$ cat src/rtl/hazard_stall_ctrl_pkg.sv
// Shared encodings and defaults for the hazard/stall sequencer of the 5-stage core.
package hazard_stall_ctrl_pkg;

  typedef enum logic {
    IDLE   = 1'b0,
    MD_RUN = 1'b1
  } md_state_e;

  localparam logic [4:0] REG_ZERO       = 5'd0;
  localparam int         MD_LATENCY_DEF = 8;

endpackage

$ cat src/rtl/hazard_stall_ctrl_if.sv
// Hazard-unit bundle: ID/EX instruction fields in, pipeline-register controls out.
interface hazard_stall_ctrl_if #(
  parameter int STALL_CNT_W = 16
);
  logic [4:0]             Rs_Id;
  logic [4:0]             Rt_Id;
  logic [4:0]             Rt_Ex;
  logic                   MemRead_Ex;
  logic                   Br_Taken_Id;
  logic                   MulDiv_Id;
  logic                   HiLo_Use_Id;
  logic                   Stall_Clr;
  logic                   PC_Write;
  logic                   IF_ID_Write;
  logic                   IF_ID_Flush;
  logic                   ID_EX_Bubble;
  logic                   MD_Start;
  logic                   MD_Busy;
  logic [STALL_CNT_W-1:0] Stall_Cnt;

  modport master (
    output Rs_Id, Rt_Id, Rt_Ex, MemRead_Ex, Br_Taken_Id, MulDiv_Id, HiLo_Use_Id, Stall_Clr,
    input  PC_Write, IF_ID_Write, IF_ID_Flush, ID_EX_Bubble, MD_Start, MD_Busy, Stall_Cnt
  );

  modport slave (
    input  Rs_Id, Rt_Id, Rt_Ex, MemRead_Ex, Br_Taken_Id, MulDiv_Id, HiLo_Use_Id, Stall_Clr,
    output PC_Write, IF_ID_Write, IF_ID_Flush, ID_EX_Bubble, MD_Start, MD_Busy, Stall_Cnt
  );
endinterface

$ cat src/rtl/hazard_stall_ctrl_sat.sv
// Saturating up-counter with synchronous clear; clear wins over increment.
module sat_counter #(
  parameter int WIDTH = 16
) (
  input  logic             clock,
  input  logic             reset,
  input  logic             clr,
  input  logic             inc,
  output logic [WIDTH-1:0] count
);

  function automatic logic [WIDTH-1:0] sat_inc(input logic [WIDTH-1:0] v);
    return (&v) ? v : v + 1'b1;
  endfunction

  always_ff @(posedge clock or negedge reset) begin
    if (!reset)     count <= '0;
    else if (clr)   count <= '0;
    else if (inc)   count <= sat_inc(count);
  end

endmodule

$ cat src/rtl/hazard_stall_ctrl.sv
// Load-use / mul-div hazard detection, pipeline stall and flush control,
// mul/div occupancy FSM and stall-cycle performance counter.
module hazard_stall_ctrl
  import hazard_stall_ctrl_pkg::*;
#(
  parameter int MD_LATENCY  = MD_LATENCY_DEF,
  parameter int CNT_W       = 4,
  parameter int STALL_CNT_W = 16
) (
  input  logic clock,
  input  logic reset,
  hazard_stall_ctrl_if.slave hz
);

  md_state_e        state_q, state_d;
  logic [CNT_W-1:0] lat_cnt_q, lat_cnt_d;
  logic             busy_q, busy_d;
  logic             load_use, md_hazard, stall, md_start;

  always_comb begin
    load_use  = hz.MemRead_Ex && (hz.Rt_Ex != REG_ZERO) &&
                ((hz.Rt_Ex == hz.Rs_Id) || (hz.Rt_Ex == hz.Rt_Id));
    md_hazard = (state_q == MD_RUN) && (hz.MulDiv_Id || hz.HiLo_Use_Id);
    stall     = load_use || md_hazard;
  end

  always_comb begin
    state_d   = state_q;
    lat_cnt_d = lat_cnt_q;
    busy_d    = busy_q;
    md_start  = 1'b0;
    case (state_q)
      IDLE: begin
        // md_hazard is never set in IDLE, so load_use is the only blocker.
        if (hz.MulDiv_Id && !load_use) begin
          md_start  = 1'b1;
          state_d   = MD_RUN;
          lat_cnt_d = CNT_W'(MD_LATENCY - 1);
          busy_d    = 1'b1;
        end
      end
      MD_RUN: begin
        if (lat_cnt_q == '0) begin
          state_d = IDLE;
          busy_d  = 1'b0;
        end else begin
          lat_cnt_d = lat_cnt_q - 1'b1;
        end
      end
      default: begin
        state_d = IDLE;
        busy_d  = 1'b0;
      end
    endcase
  end

  always_ff @(posedge clock or negedge reset) begin
    if (!reset) begin
      state_q   <= IDLE;
      lat_cnt_q <= '0;
      busy_q    <= 1'b0;
    end else begin
      state_q   <= state_d;
      lat_cnt_q <= lat_cnt_d;
      busy_q    <= busy_d;
    end
  end

  // Outputs are held at their run-freely values while reset is asserted.
  assign hz.PC_Write     = !reset || !stall;
  assign hz.IF_ID_Write  = !reset || !stall;
  assign hz.IF_ID_Flush  = reset && !stall && hz.Br_Taken_Id;
  assign hz.ID_EX_Bubble = reset && stall;
  assign hz.MD_Start     = reset && md_start;
  assign hz.MD_Busy      = busy_q;

  sat_counter #(
    .WIDTH (STALL_CNT_W)
  ) u_stall_cnt (
    .clock (clock),
    .reset (reset),
    .clr   (hz.Stall_Clr),
    .inc   (stall),
    .count (hz.Stall_Cnt)
  );

endmodule

$ cat src/flat_wrapper.sv
// flat-port wrapper written by rule: the top's interface ports become plain ports
module hazard_stall_ctrl_flat import hazard_stall_ctrl_pkg::*;
#(
  parameter int MD_LATENCY  = MD_LATENCY_DEF,
  parameter int CNT_W       = 4,
  parameter int STALL_CNT_W = 16
)
  (clock, reset, hz_Rs_Id, hz_Rt_Id, hz_Rt_Ex, hz_MemRead_Ex, hz_Br_Taken_Id, hz_MulDiv_Id, hz_HiLo_Use_Id, hz_Stall_Clr, hz_PC_Write, hz_IF_ID_Write, hz_IF_ID_Flush, hz_ID_EX_Bubble, hz_MD_Start, hz_MD_Busy, hz_Stall_Cnt);
  hazard_stall_ctrl_if #(.STALL_CNT_W(STALL_CNT_W)) hz_i ();
  input  logic clock;
  input  logic reset;
  input wire logic [$bits(hz_i.Rs_Id)-1:0] hz_Rs_Id;
  input wire logic [$bits(hz_i.Rt_Id)-1:0] hz_Rt_Id;
  input wire logic [$bits(hz_i.Rt_Ex)-1:0] hz_Rt_Ex;
  input wire logic [$bits(hz_i.MemRead_Ex)-1:0] hz_MemRead_Ex;
  input wire logic [$bits(hz_i.Br_Taken_Id)-1:0] hz_Br_Taken_Id;
  input wire logic [$bits(hz_i.MulDiv_Id)-1:0] hz_MulDiv_Id;
  input wire logic [$bits(hz_i.HiLo_Use_Id)-1:0] hz_HiLo_Use_Id;
  input wire logic [$bits(hz_i.Stall_Clr)-1:0] hz_Stall_Clr;
  output wire logic [$bits(hz_i.PC_Write)-1:0] hz_PC_Write;
  output wire logic [$bits(hz_i.IF_ID_Write)-1:0] hz_IF_ID_Write;
  output wire logic [$bits(hz_i.IF_ID_Flush)-1:0] hz_IF_ID_Flush;
  output wire logic [$bits(hz_i.ID_EX_Bubble)-1:0] hz_ID_EX_Bubble;
  output wire logic [$bits(hz_i.MD_Start)-1:0] hz_MD_Start;
  output wire logic [$bits(hz_i.MD_Busy)-1:0] hz_MD_Busy;
  output wire logic [$bits(hz_i.Stall_Cnt)-1:0] hz_Stall_Cnt;
  assign hz_i.Rs_Id = hz_Rs_Id;
  assign hz_i.Rt_Id = hz_Rt_Id;
  assign hz_i.Rt_Ex = hz_Rt_Ex;
  assign hz_i.MemRead_Ex = hz_MemRead_Ex;
  assign hz_i.Br_Taken_Id = hz_Br_Taken_Id;
  assign hz_i.MulDiv_Id = hz_MulDiv_Id;
  assign hz_i.HiLo_Use_Id = hz_HiLo_Use_Id;
  assign hz_i.Stall_Clr = hz_Stall_Clr;
  assign hz_PC_Write = hz_i.PC_Write;
  assign hz_IF_ID_Write = hz_i.IF_ID_Write;
  assign hz_IF_ID_Flush = hz_i.IF_ID_Flush;
  assign hz_ID_EX_Bubble = hz_i.ID_EX_Bubble;
  assign hz_MD_Start = hz_i.MD_Start;
  assign hz_MD_Busy = hz_i.MD_Busy;
  assign hz_Stall_Cnt = hz_i.Stall_Cnt;
  hazard_stall_ctrl #(.MD_LATENCY(MD_LATENCY), .CNT_W(CNT_W), .STALL_CNT_W(STALL_CNT_W)) u_core (.clock(clock), .reset(reset), .hz(hz_i));
endmodule
$ cat config.mk
export PLATFORM = asap7
export DESIGN_NAME = hazard_stall_ctrl_flat
export DESIGN_NICKNAME = d
export VERILOG_FILES = /design/src/rtl/hazard_stall_ctrl_pkg.sv /design/src/rtl/hazard_stall_ctrl_if.sv /design/src/rtl/hazard_stall_ctrl_sat.sv /design/src/rtl/hazard_stall_ctrl.sv /design/src/flat_wrapper.sv
export SDC_FILE = /design/constraint.sdc
export NUM_CORES = 1
export LEC_CHECK = 0
export BUFFER_PORTS_ARGS = -buffer_cell BUFx2_ASAP7_75t_R
export CAP_MARGIN = 10
export CORE_MARGIN = 1.2
export CORE_UTILIZATION = 43
export CORNER = BC
export DETAILED_ROUTE_END_ITERATION = 12
export GPL_TIMING_DRIVEN = 0
export PLACE_DENSITY = 0.74
export SLEW_MARGIN = 30
export SYNTH_ARGS = -nofsm -noshare
export SYNTH_HDL_FRONTEND = slang
export SYNTH_SLANG_ARGS = --single-unit
$ cat constraint.sdc
# times in ps, capacitances in fF
create_clock -name clock -period 680 [get_ports clock]
set_input_delay 136 -clock clock [delete_from_list [all_inputs] [get_ports clock]]
set_output_delay 136 -clock clock [all_outputs]
set_load 5 [all_outputs]
==> impl_metrics.yaml, run 1 <==
place:
  buffer_ports.inserted: 42
  routabilityCongestion: 0.500
  postPlaceCellArea_um2: 26.4
  dp.cells: 265
  hpwlAfterDp_um: 317
sta:
  post-route-min-period_ps: 450
  worst_pin_slew_ps: 76.4
  final_max_slew_viol_count: 0
  hold_violations: 0
  fmaxAchievable_mhz: 2220
  setup_total_negative_slack_ps: 0
  setup_repair_after_global_routing_missed_its_margin: "no"
  fin_worst_skew_ps: 2.52
  holdWs_ps: 38.4
  min_period_over_period_pct: 66.2
  slew-limit-headroom_pct: 76.1
  finish_stage_setup_viols: 0
clock_network:
  clock_path_buffers: 2
  htreeDepth: 1
  clk-insertion-delay-late_ps: 34
  post_cts.repair.setup_buffers: 0
  cts.root.buffer_cell: "BUFx2"
  hold_buffers: 0
  tritoncts: "done"
  path_clk_slew_ps: 25
  cts-buffers-inserted: 3
  post_cts_resize_count: 0
  cts_num_sinks: 22
logic_synthesis:
  synthesis_stage_register_bit_count: 22
  synth_comb_area_leader: "compound AO/OA/AOI/OAI gates"
  synth_simple_gate_area_share_pct: 18.9
  syn_inst: 152
  synth-compound-area-share_pct: 22.6
  ys_seq_area_share_pct: 39.7
  synth_top_cell_by_area: "DFFASRHQNx1"
  yosys.area.top_type_share_pct: 39.7
  top_cells_by_area_synth: "DFFASRHQNx1 40%, XOR2x2 8.4%, INVx1 5.8%"
  syn_avg_cell_area_um2: 0.138
  yosys_warnings: 1
  yosysUniqueCellTypes: 29
  synthesis.area_um2: 21.0
  synth_adder_area_share_pct: 0
  synth-xor-area-share_pct: 9.92
worst_setup_path:
  crit_path_start_kind: "input port"
  r2r_cells: 8
  critPathArrivalTime_ps: 314
  worst_setup_path_end_kind: "output pin"
  r2r_end: "u_core.u_stall_cnt.count[8]"
  r2r_setup_slack_ps: 418
  critical_path_peak_fanout: 7
  worstSetupPathType: "in2out"
  origin_of_the_critical_flop_to_flop_path: "u_core.u_stall_cnt.count[2]"
  critical_path_required_ps: 544
route:
  drt.antenna.violating_nets: 0
  drt_pre_antenna_iters: 3
  drt_drc_violations_left: 0
  drt_iter0_markers: 17
  routed_wl_um: 381
  avgRoutedWirePerCell_um: 1.42
  dr_total_vias: 1536
  routed_via_density: 5.73
finish:
  stdcell_area_um2: 26.7
  diodes_inserted: 0
  most-common-layout-cells: "50 x BUFx2, 28 x INVx1, 22 x DFFASRHQNx1, 22 x TIEHIx1, 11 x XOR2x2"
  final_nets: 242
  drive_gt1_share_pct: 44.0
  utilization_of_the_core_after_routing_pct: 57.2
  final-instance-count-excl-fill: 268
  final_common_cell: "BUFx2"
  area_growth_pct: 26.9
hold_path:
  holdCritStartpoint: "u_core.hz.MD_Busy"
  whs_path_depth: 1
  worstHoldEndpoint: "u_core.hz.MD_Busy"
  hold_path.class: "reg2reg"
die:
  ioPinCount: 44
  design.die.area_um2: 88.2
  floorplan.initialDensity_pct: 45.0
  dieHeight_um: 9.39
  core_um2: 46.7
  floorplan.rows: 25
  chipWidth_um: 9.39
power:
  ir_drop_mv: 1.07
  power_per_cell_area_mw_per_mm2: 5440
  power_leakage_nw: 14.0
run:
  maxCapViolations: 0
global_routing:
  overflow: 0
  via_count_of_the_first_global_routing_pass: 1485
  grt_use_total_pct: 5.48
  first_pass_grt_wire_length_um: 632
  grt_start_max_net_pins: 25
status:
  status: "finished clean"
==> through the flow <==
step	setup WS (ps)	power, mW
after floorplan	256	0.112
after global placement	230	0.126
after detailed placement	229	0.126
after CTS	229	0.146
after global routing	222	0.151
final	230	0.145
==> area by class of cell <==
class | count | area, um2
inverter | 28 | 1.22
tap | 50 | 1.46
timing repair buffer | 42 | 3.06
multi-input combinational | 94 | 10.8
clock buffer | 3 | 0.219
buffer | 7 | 0.598
tie | 22 | 0.962
fill | 292 | 20.0
sequential | 22 | 8.34
==> worst max-delay path: stages <==
cell and delay (ps):
BUFx2 15, XOR2x2 19, OR5x1 37, AOI211x1 32
NOR2x1 19, OR2x2 22, BUFx2 14, BUFx2 19
==> logic make-up after synthesis <==
family                 count (synthesis)
AND/OR/NAND/NOR                       42
AO/OA/AOI/OAI                         39
buffers and inverters                 35
flip-flops                            22
XOR/XNOR                              13
other                                  1
==> synthesized netlist by cell type, drive strengths merged <==
library cell  number
NOR2              10
AND4               2
INV               28
AOI211             6
DFFASRHQN         22
OR5                3
OR2                8
AND3               4
OAI21              8
OA21               6
AOI21              3
OR3                7
AND2               4
NAND2              1
OA211             10
XOR2              11
TIEHI              1
XNOR2              2
OR4                3
AO21               4
AOI22              1
AO221              1
BUF                7
==> sequential cells by signal (all words and copies together), names as in the netlist <==
signal                    cells
u_core.hz.MD_Busy             1
u_core.lat_cnt_q              4
u_core.state_q                1
u_core.u_stall_cnt.count     16
==> where the power goes <==
group | switching [mW] | internal, mW | leakage [nW]
clock | 0.0140 | 0.00607 | 0.130
combinational | 0.0386 | 0.0340 | 11.6
sequential | 0.00858 | 0.0438 | 2.32
==> worst max path at each step <==
stage | start | endpoint | slack, ps | cells after the start
final | hz_Rt_Ex[2] | hz_PC_Write | 230 | 8
after detailed placement | hz_Rt_Ex[2] | hz_PC_Write | 229 | 8
after global routing | hz_Rt_Ex[2] | hz_PC_Write | 222 | 8
after floorplan | hz_Rs_Id[4] | hz_PC_Write | 256 | 6
after CTS | hz_Rt_Ex[2] | hz_PC_Write | 229 | 8
after global placement | hz_Rt_Ex[4] | hz_PC_Write | 230 | 8
==> per-layer routing <==
| layer | track usage, % | routed length, um |
|---|---|---|
| M7 | 0 | 0 |
| M6 | 0 | 0 |
| M5 | 2.60 | 21 |
| M4 | 2.08 | 38 |
| M3 | 10.8 | 178 |
| M2 | 11.3 | 143 |
(Power assumes the default switching activity.)
==> run 2, diff against run 1 <==
- PLACE_DENSITY: 0.74 -> 0.77
- clock period: 680 -> 410 ps (I/O delays scaled with it)
==> run 2 against run 1 <==
Register-to-register slack lost 270 ps. Via count shrank 0.20%. Sequential cell count is the same. Count of clock-buffer cells in the layout is the same. Worst setup slack lost 170 ps. Sequential power grew 66%. Critical path type unchanged. Hold slack gained 0.46 ps. Non-clock buffer count is the same. Largest cell class unchanged.
==> impl_metrics.yaml, run 2 (synthesis results as in run 1) <==
status:
  status: "finished clean"
finish:
  drive_gt1_share_pct: 44.0
  seq_area_um2: 8.34
  final_nets: 242
  stdcell_area_um2: 26.7
  largest_register: "u_core.u_stall_cnt.count"
  max_reg_flops: 16
  most-common-layout-cells: "50 x BUFx2, 28 x INVx1, 22 x DFFASRHQNx1, 22 x TIEHIx1, 11 x XOR2x2"
  combined_area_of_the_multi_input_logic_cells_um2: 10.8
  final_common_cell: "BUFx2"
  fillers: 270
  reg_top3: "u_core.u_stall_cnt.count x16, u_core.lat_cnt_q x4"
  final-instance-count-excl-fill: 268
  area_growth_pct: 26.9
  diodes_inserted: 0
global_routing:
  first_pass_grt_wire_length_um: 641
  via_count_of_the_first_global_routing_pass: 1458
  grt_start_max_net_pins: 25
  grt_use_total_pct: 5.57
  overflow: 0
die:
  floorplan.rows: 25
  dieHeight_um: 9.39
  ioPinCount: 44
  floorplan.initialDensity_pct: 45.0
  design.die.area_um2: 88.2
  core_um2: 46.7
  chipWidth_um: 9.39
route:
  routed_via_density: 5.72
  drt_pre_antenna_iters: 3
  avgRoutedWirePerCell_um: 1.44
  drt.antenna.violating_nets: 0
  dr_wl_m3_um: 179
  dr_total_vias: 1533
  route.layer.m2.wl_um: 141
  drt_drc_violations_left: 0
  dr_wl_m4_um: 51
  routed_wl_um: 387
  drt_iter0_markers: 21
sta:
  fin_worst_skew_ps: 2.91
  fmaxAchievable_mhz: 2900
  min_period_over_period_pct: 84.2
  hold_violations: 0
  finish_stage_setup_viols: 0
  post-route-min-period_ps: 345
  final_critical_path_setup_slack_ps: 64.7
  final_max_slew_viol_count: 0
  setup_total_negative_slack_ps: 0
  slew-limit-headroom_pct: 75.7
  setup_repair_after_global_routing_missed_its_margin: "no"
  worst_pin_slew_ps: 77.8
worst_setup_path:
  critical_path.n_buffers_inverters: 3
  worst_setup_path_end_kind: "output pin"
  worstSetupPathType: "in2out"
  worst_path_dominant_cell_family: "simple AND/OR/NAND/NOR gates"
  critPathArrivalTime_ps: 263
  worstPathCellList: "BUFx2, XOR2x2, OR5x1, AOI211x1, NOR2x1, OR2x2, BUFx2, BUFx2"
  critical_path_peak_fanout: 7
  critical_path_required_ps: 328
  slowest_library_cell_on_the_worst_path: "OR5x1"
  crit_path_start_kind: "input port"
  cp_common_cell: "BUFx2"
  cpPeakStageDelay_ps: 38
  r2r_setup_slack_ps: 148
clock_network:
  tritoncts: "done"
  htreeDepth: 1
  cts-buffers-inserted: 3
  clock_path_buffers: 2
  post_cts.repair.setup_buffers: 0
  path_clk_slew_ps: 26
  cts.root.buffer_cell: "BUFx2"
  cts_num_sinks: 22
  clk-insertion-delay-late_ps: 34
  hold_buffers: 0
  post_cts_resize_count: 0
power:
  ir_drop_mv: 1.91
  power_leakage_nw: 14.0
  power_per_cell_area_mw_per_mm2: 9020
  post-layout-total-power_mw: 0.241
hold_path:
  hold_path.class: "reg2reg"
place:
  pre_cts_ws_ps: 64.5
  hpwlAfterDp_um: 316
  postPlaceCellArea_um2: 26.4
  buffer_ports.inserted: 42
  dp.cells: 265
  routabilityCongestion: 0.507
run:
  maxCapViolations: 0
run 2: cell counts in the layout (fill, tap and decap cells not counted):
No cell type changed its count.
run 2: worst paths after layout:
check | depth (start not counted) | end | start
setup / recovery | 8 | hz_PC_Write | hz_Rt_Ex[4]
hold reg to reg | 1 | u_core.hz.MD_Busy | u_core.hz.MD_Busy
max in group asynchronous | 1 | u_core.u_stall_cnt.count[5] | reset
hold / removal | 1 | u_core.hz.MD_Busy | u_core.hz.MD_Busy
min in group asynchronous | 1 | u_core.u_stall_cnt.count[3] | reset
setup reg to reg | 8 | u_core.u_stall_cnt.count[8] | u_core.u_stall_cnt.count[3]
run 2: per-stage QoR:
step / hold slack (ps) / util, %
2_1_floorplan: 37.0 / -
3_3_place_gp: 38.3 / 56.7
3_5_place_dp: 38.8 / 56.7
4_1_cts: 39.0 / 57.2
5_1_grt: 39.8 / 57.2
6_report: 38.9 / 57.2
run 2: cell type report:
| cell class | instances | share of cell area (%) |
|---|---|---|
| repair buffers | 42 | 11.5 |
| tie cells | 22 | 3.61 |
| flip-flops and latches | 22 | 31.3 |
| plain buffers | 7 | 2.24 |
| well taps | 50 | 5.47 |
| multi-input cells | 94 | 40.5 |
| clock buffers | 3 | 0.820 |
| inverters | 28 | 4.59 |
run 2: per-layer routing:
| metal | vias to the layer above | part of all wire [%] | GRT usage, % |
|---|---|---|---|
| M3 | 83 | 46 | 10.5 |
| M5 | 0 | 3.6 | 2.12 |
| M1 | 618 | - | - |
| M4 | 16 | 13 | 3.01 |
| M2 | 816 | 36 | 11.7 |
| M7 | - | 0 | 0 |
| M6 | 0 | 0 | 0 |
run 2: power breakdown:
part           switching, mW  total [mW]  internal (mW)
clock network         0.0229      0.0329         0.0101
logic                 0.0642       0.121         0.0563
registers             0.0144      0.0871         0.0726
==> run 3, diff against run 2 <==
- ABC_AREA: unset -> 1
- PLACE_DENSITY: 0.77 -> 0.73
- clock period: 410 -> 330 ps (I/O delays scaled with it)
==> run 3 against run 2 <==
First-iteration DRC count is 14% higher. Largest cell class unchanged. Utilization decreased by 1.9 points. Worst setup slack worse by 27 ps. Register-to-register slack lost 61 ps.
==> impl_metrics.yaml, run 3 <==
status:
  status: "finished clean"
route:
  drt_pre_antenna_iters: 3
  drt_iter0_markers: 24
  routed_via_density: 5.54
  avgRoutedWirePerCell_um: 1.43
  dr_total_vias: 1791
  routed_wl_um: 463
  drt.antenna.violating_nets: 0
  drt_drc_violations_left: 0
worst_setup_path:
  r2r_end: "u_core.u_stall_cnt.count[6]"
  critical_path_peak_fanout: 5
  worst_setup_path_end_kind: "output pin"
  worstSetupPathType: "reg2out"
  r2r_setup_slack_ps: 87
  cpPeakStageDelay_ps: 42
  worstPathCellList: "BUFx2, INVx1, OA21x2, INVx1, NAND2x1, AND2x2, INVx1, BUFx2, BUFx2"
  r2r_cells: 9
  timing.critical_path.from: "u_core.state_q"
  critPathArrivalTime_ps: 227
  critical_path_required_ps: 264
  timing.critical_path.to: "hz_PC_Write"
  origin_of_the_critical_flop_to_flop_path: "u_core.u_stall_cnt.count[0]"
  slowest_library_cell_on_the_worst_path: "DFFASRHQNx1"
  crit_path_start_kind: "flip-flop"
clock_network:
  htreeDepth: 1
  post_cts.repair.setup_buffers: 0
  post_cts_resize_count: 0
  hold_buffers: 0
  clock_path_buffers: 2
  tritoncts: "done"
  clk-insertion-delay-late_ps: 36
  cts_num_sinks: 22
  path_clk_slew_ps: 29
  cts-buffers-inserted: 3
  cts.root.buffer_cell: "BUFx2"
sta:
  fin_worst_skew_ps: 3.04
  finish_stage_setup_viols: 0
  setup_repair_after_global_routing_missed_its_margin: "no"
  setup_total_negative_slack_ps: 0
  min_period_over_period_pct: 88.7
  hold_violations: 0
  slew-limit-headroom_pct: 72.5
  worst_pin_slew_ps: 88.0
  final_max_slew_viol_count: 0
  post-route-min-period_ps: 293
  fmaxAchievable_mhz: 3420
logic_synthesis:
  synth_async_sr_flop_share_pct: 100
  top_cells_by_area_synth: "DFFASRHQNx1 32%, NOR2x1 8.7%, OAI21x1 8.4%"
  ys.flop_type: "DFFASRHQNx1"
  post_synth_most_frequent_cells: "32 x INVx1, 26 x NOR2x1, 23 x NAND2x1"
  synthesis_stage_register_bit_count: 22
  syn_inst: 200
  synth_most_common_cell: "INVx1"
  yosys.area.top_type_share_pct: 31.8
  syn_avg_cell_area_um2: 0.131
  synth_top_cell_by_area: "DFFASRHQNx1"
  yosysUniqueCellTypes: 24
  yosys_warnings: 1
  ys_seq_area_share_pct: 31.8
  synthesis.area_um2: 26.2
global_routing:
  grt_start_max_net_pins: 26
  first_pass_grt_wire_length_um: 774
  grt_use_total_pct: 5.78
  via_count_of_the_first_global_routing_pass: 1755
  overflow: 0
hold_path:
  hold_path.class: "in2async"
place:
  routabilityCongestion: 0.506
  hpwlAfterDp_um: 380
  buffer_ports.inserted: 42
  postPlaceCellArea_um2: 31.8
power:
  ir_drop_mv: 2.45
  power_per_cell_area_mw_per_mm2: 11600
  power_leakage_nw: 16.5
finish:
  final_common_cell: "BUFx2"
  diodes_inserted: 0
  drive_gt1_share_pct: 34.8
  largest_register: "u_core.u_stall_cnt.count"
  max_reg_flops: 16
  final_nets: 290
  area_growth_pct: 22.9
  reg_top3: "u_core.u_stall_cnt.count x16, u_core.lat_cnt_q x4"
  most-common-layout-cells: "47 x BUFx2, 32 x INVx1, 26 x NOR2x1"
  stdcell_area_um2: 32.2
die:
  dieHeight_um: 10.2
  floorplan.initialDensity_pct: 44.9
  floorplan.rows: 28
  design.die.area_um2: 104
  chipWidth_um: 10.2
  ioPinCount: 44
  core_um2: 58.4
run:
  maxCapViolations: 0
==> run 3: changes by cell type after synthesis, sizes merged, moves of 4 or more <==
cell,previous run,this run
AOI21,3,18
AOI211,6,1
INV,28,34
NAND2,1,31
NOR2,10,31
NOR3,0,5
OA211,10,0
OAI21,8,19
OR2,8,0
OR3,7,0
XNOR2,2,7
XOR2,11,7
==> run 3: cells by family after synthesis <==
| family | count (synthesis) | synth area share, % |
|---|---|---|
| and+or+nand+nor | 79 | 32.0 |
| AOI/OAI and AO/OA | 45 | 19.7 |
| buffers and inverters | 39 | 7.78 |
| DFF | 22 | 31.8 |
| xor gates and xnor gates | 14 | 8.56 |
| other | 1 | 0.167 |
==> run 3: power by group <==
| part | total, mW | switching, mW | internal [mW] |
|---|---|---|---|
| logic | 0.200 | 0.125 | 0.0752 |
| clock network | 0.0580 | 0.0319 | 0.0261 |
| registers | 0.117 | 0.0205 | 0.0967 |
| total | 0.375 | 0.177 | 0.198 |
==> run 3: worst min-delay path by stage <==
stage | end | slack (ps)
floorplan | u_core.lat_cnt_q[3] | 38
global placement | u_core.lat_cnt_q[3] | 40
detailed placement | u_core.lat_cnt_q[3] | 39
CTS | u_core.u_stall_cnt.count[12] | 38
global route | u_core.u_stall_cnt.count[12] | 36
finish | u_core.u_stall_cnt.count[2] | 35
==> run 3: cell type report <==
cell class / instances / area, um2
Buffer: 5 / 0.525
Timing Repair Buffer: 42 / 3.06
Inverter: 34 / 1.52
Sequential cell: 22 / 8.34
Clock buffer: 4 / 0.394
Multi-Input combinational cell: 138 / 15.8
Tie cell: 22 / 0.962
Tap cell: 56 / 1.63
Fill cell: 352 / 26.1
==> run 3: critical path: cells and delay by family (launching register included) <==
kind / cells / cell delay (ps)
AO/OA/AOI/OAI: 1 / 23
buffers and inverters: 6 / 91
flip-flops: 1 / 42
AND/OR/NAND/NOR: 2 / 34
==> run 3: stage by stage <==
stage | worst slack, ps | power, mW | std cells | utilization [%] | hold slack (ps)
finish | 37.3 | 0.375 | 323 | 55.2 | 35.4
global route | 27.4 | 0.391 | 323 | 55.2 | 36.5
CTS | 35.8 | 0.378 | 323 | 55.2 | 37.5
detailed placement | 39.0 | 0.321 | 319 | 54.5 | 39.3
global placement | 40.5 | 0.319 | 319 | 54.5 | 39.6
floorplan | 48.5 | 0.284 | 221 | - | 37.9
==> run 3: layer usage <==
metal / global-route usage [%] / routed length [um] / up-vias / share of wire (%)
M3: 11.8 / 226 / 77 / 49
M7: 0 / 0 / - / 0
M2: 11.4 / 169 / 968 / 37
M6: 0 / 0 / 0 / 0
M5: 1.74 / 17 / 0 / 3.7
M1: - / - / 726 / -
M4: 3.18 / 49 / 20 / 11
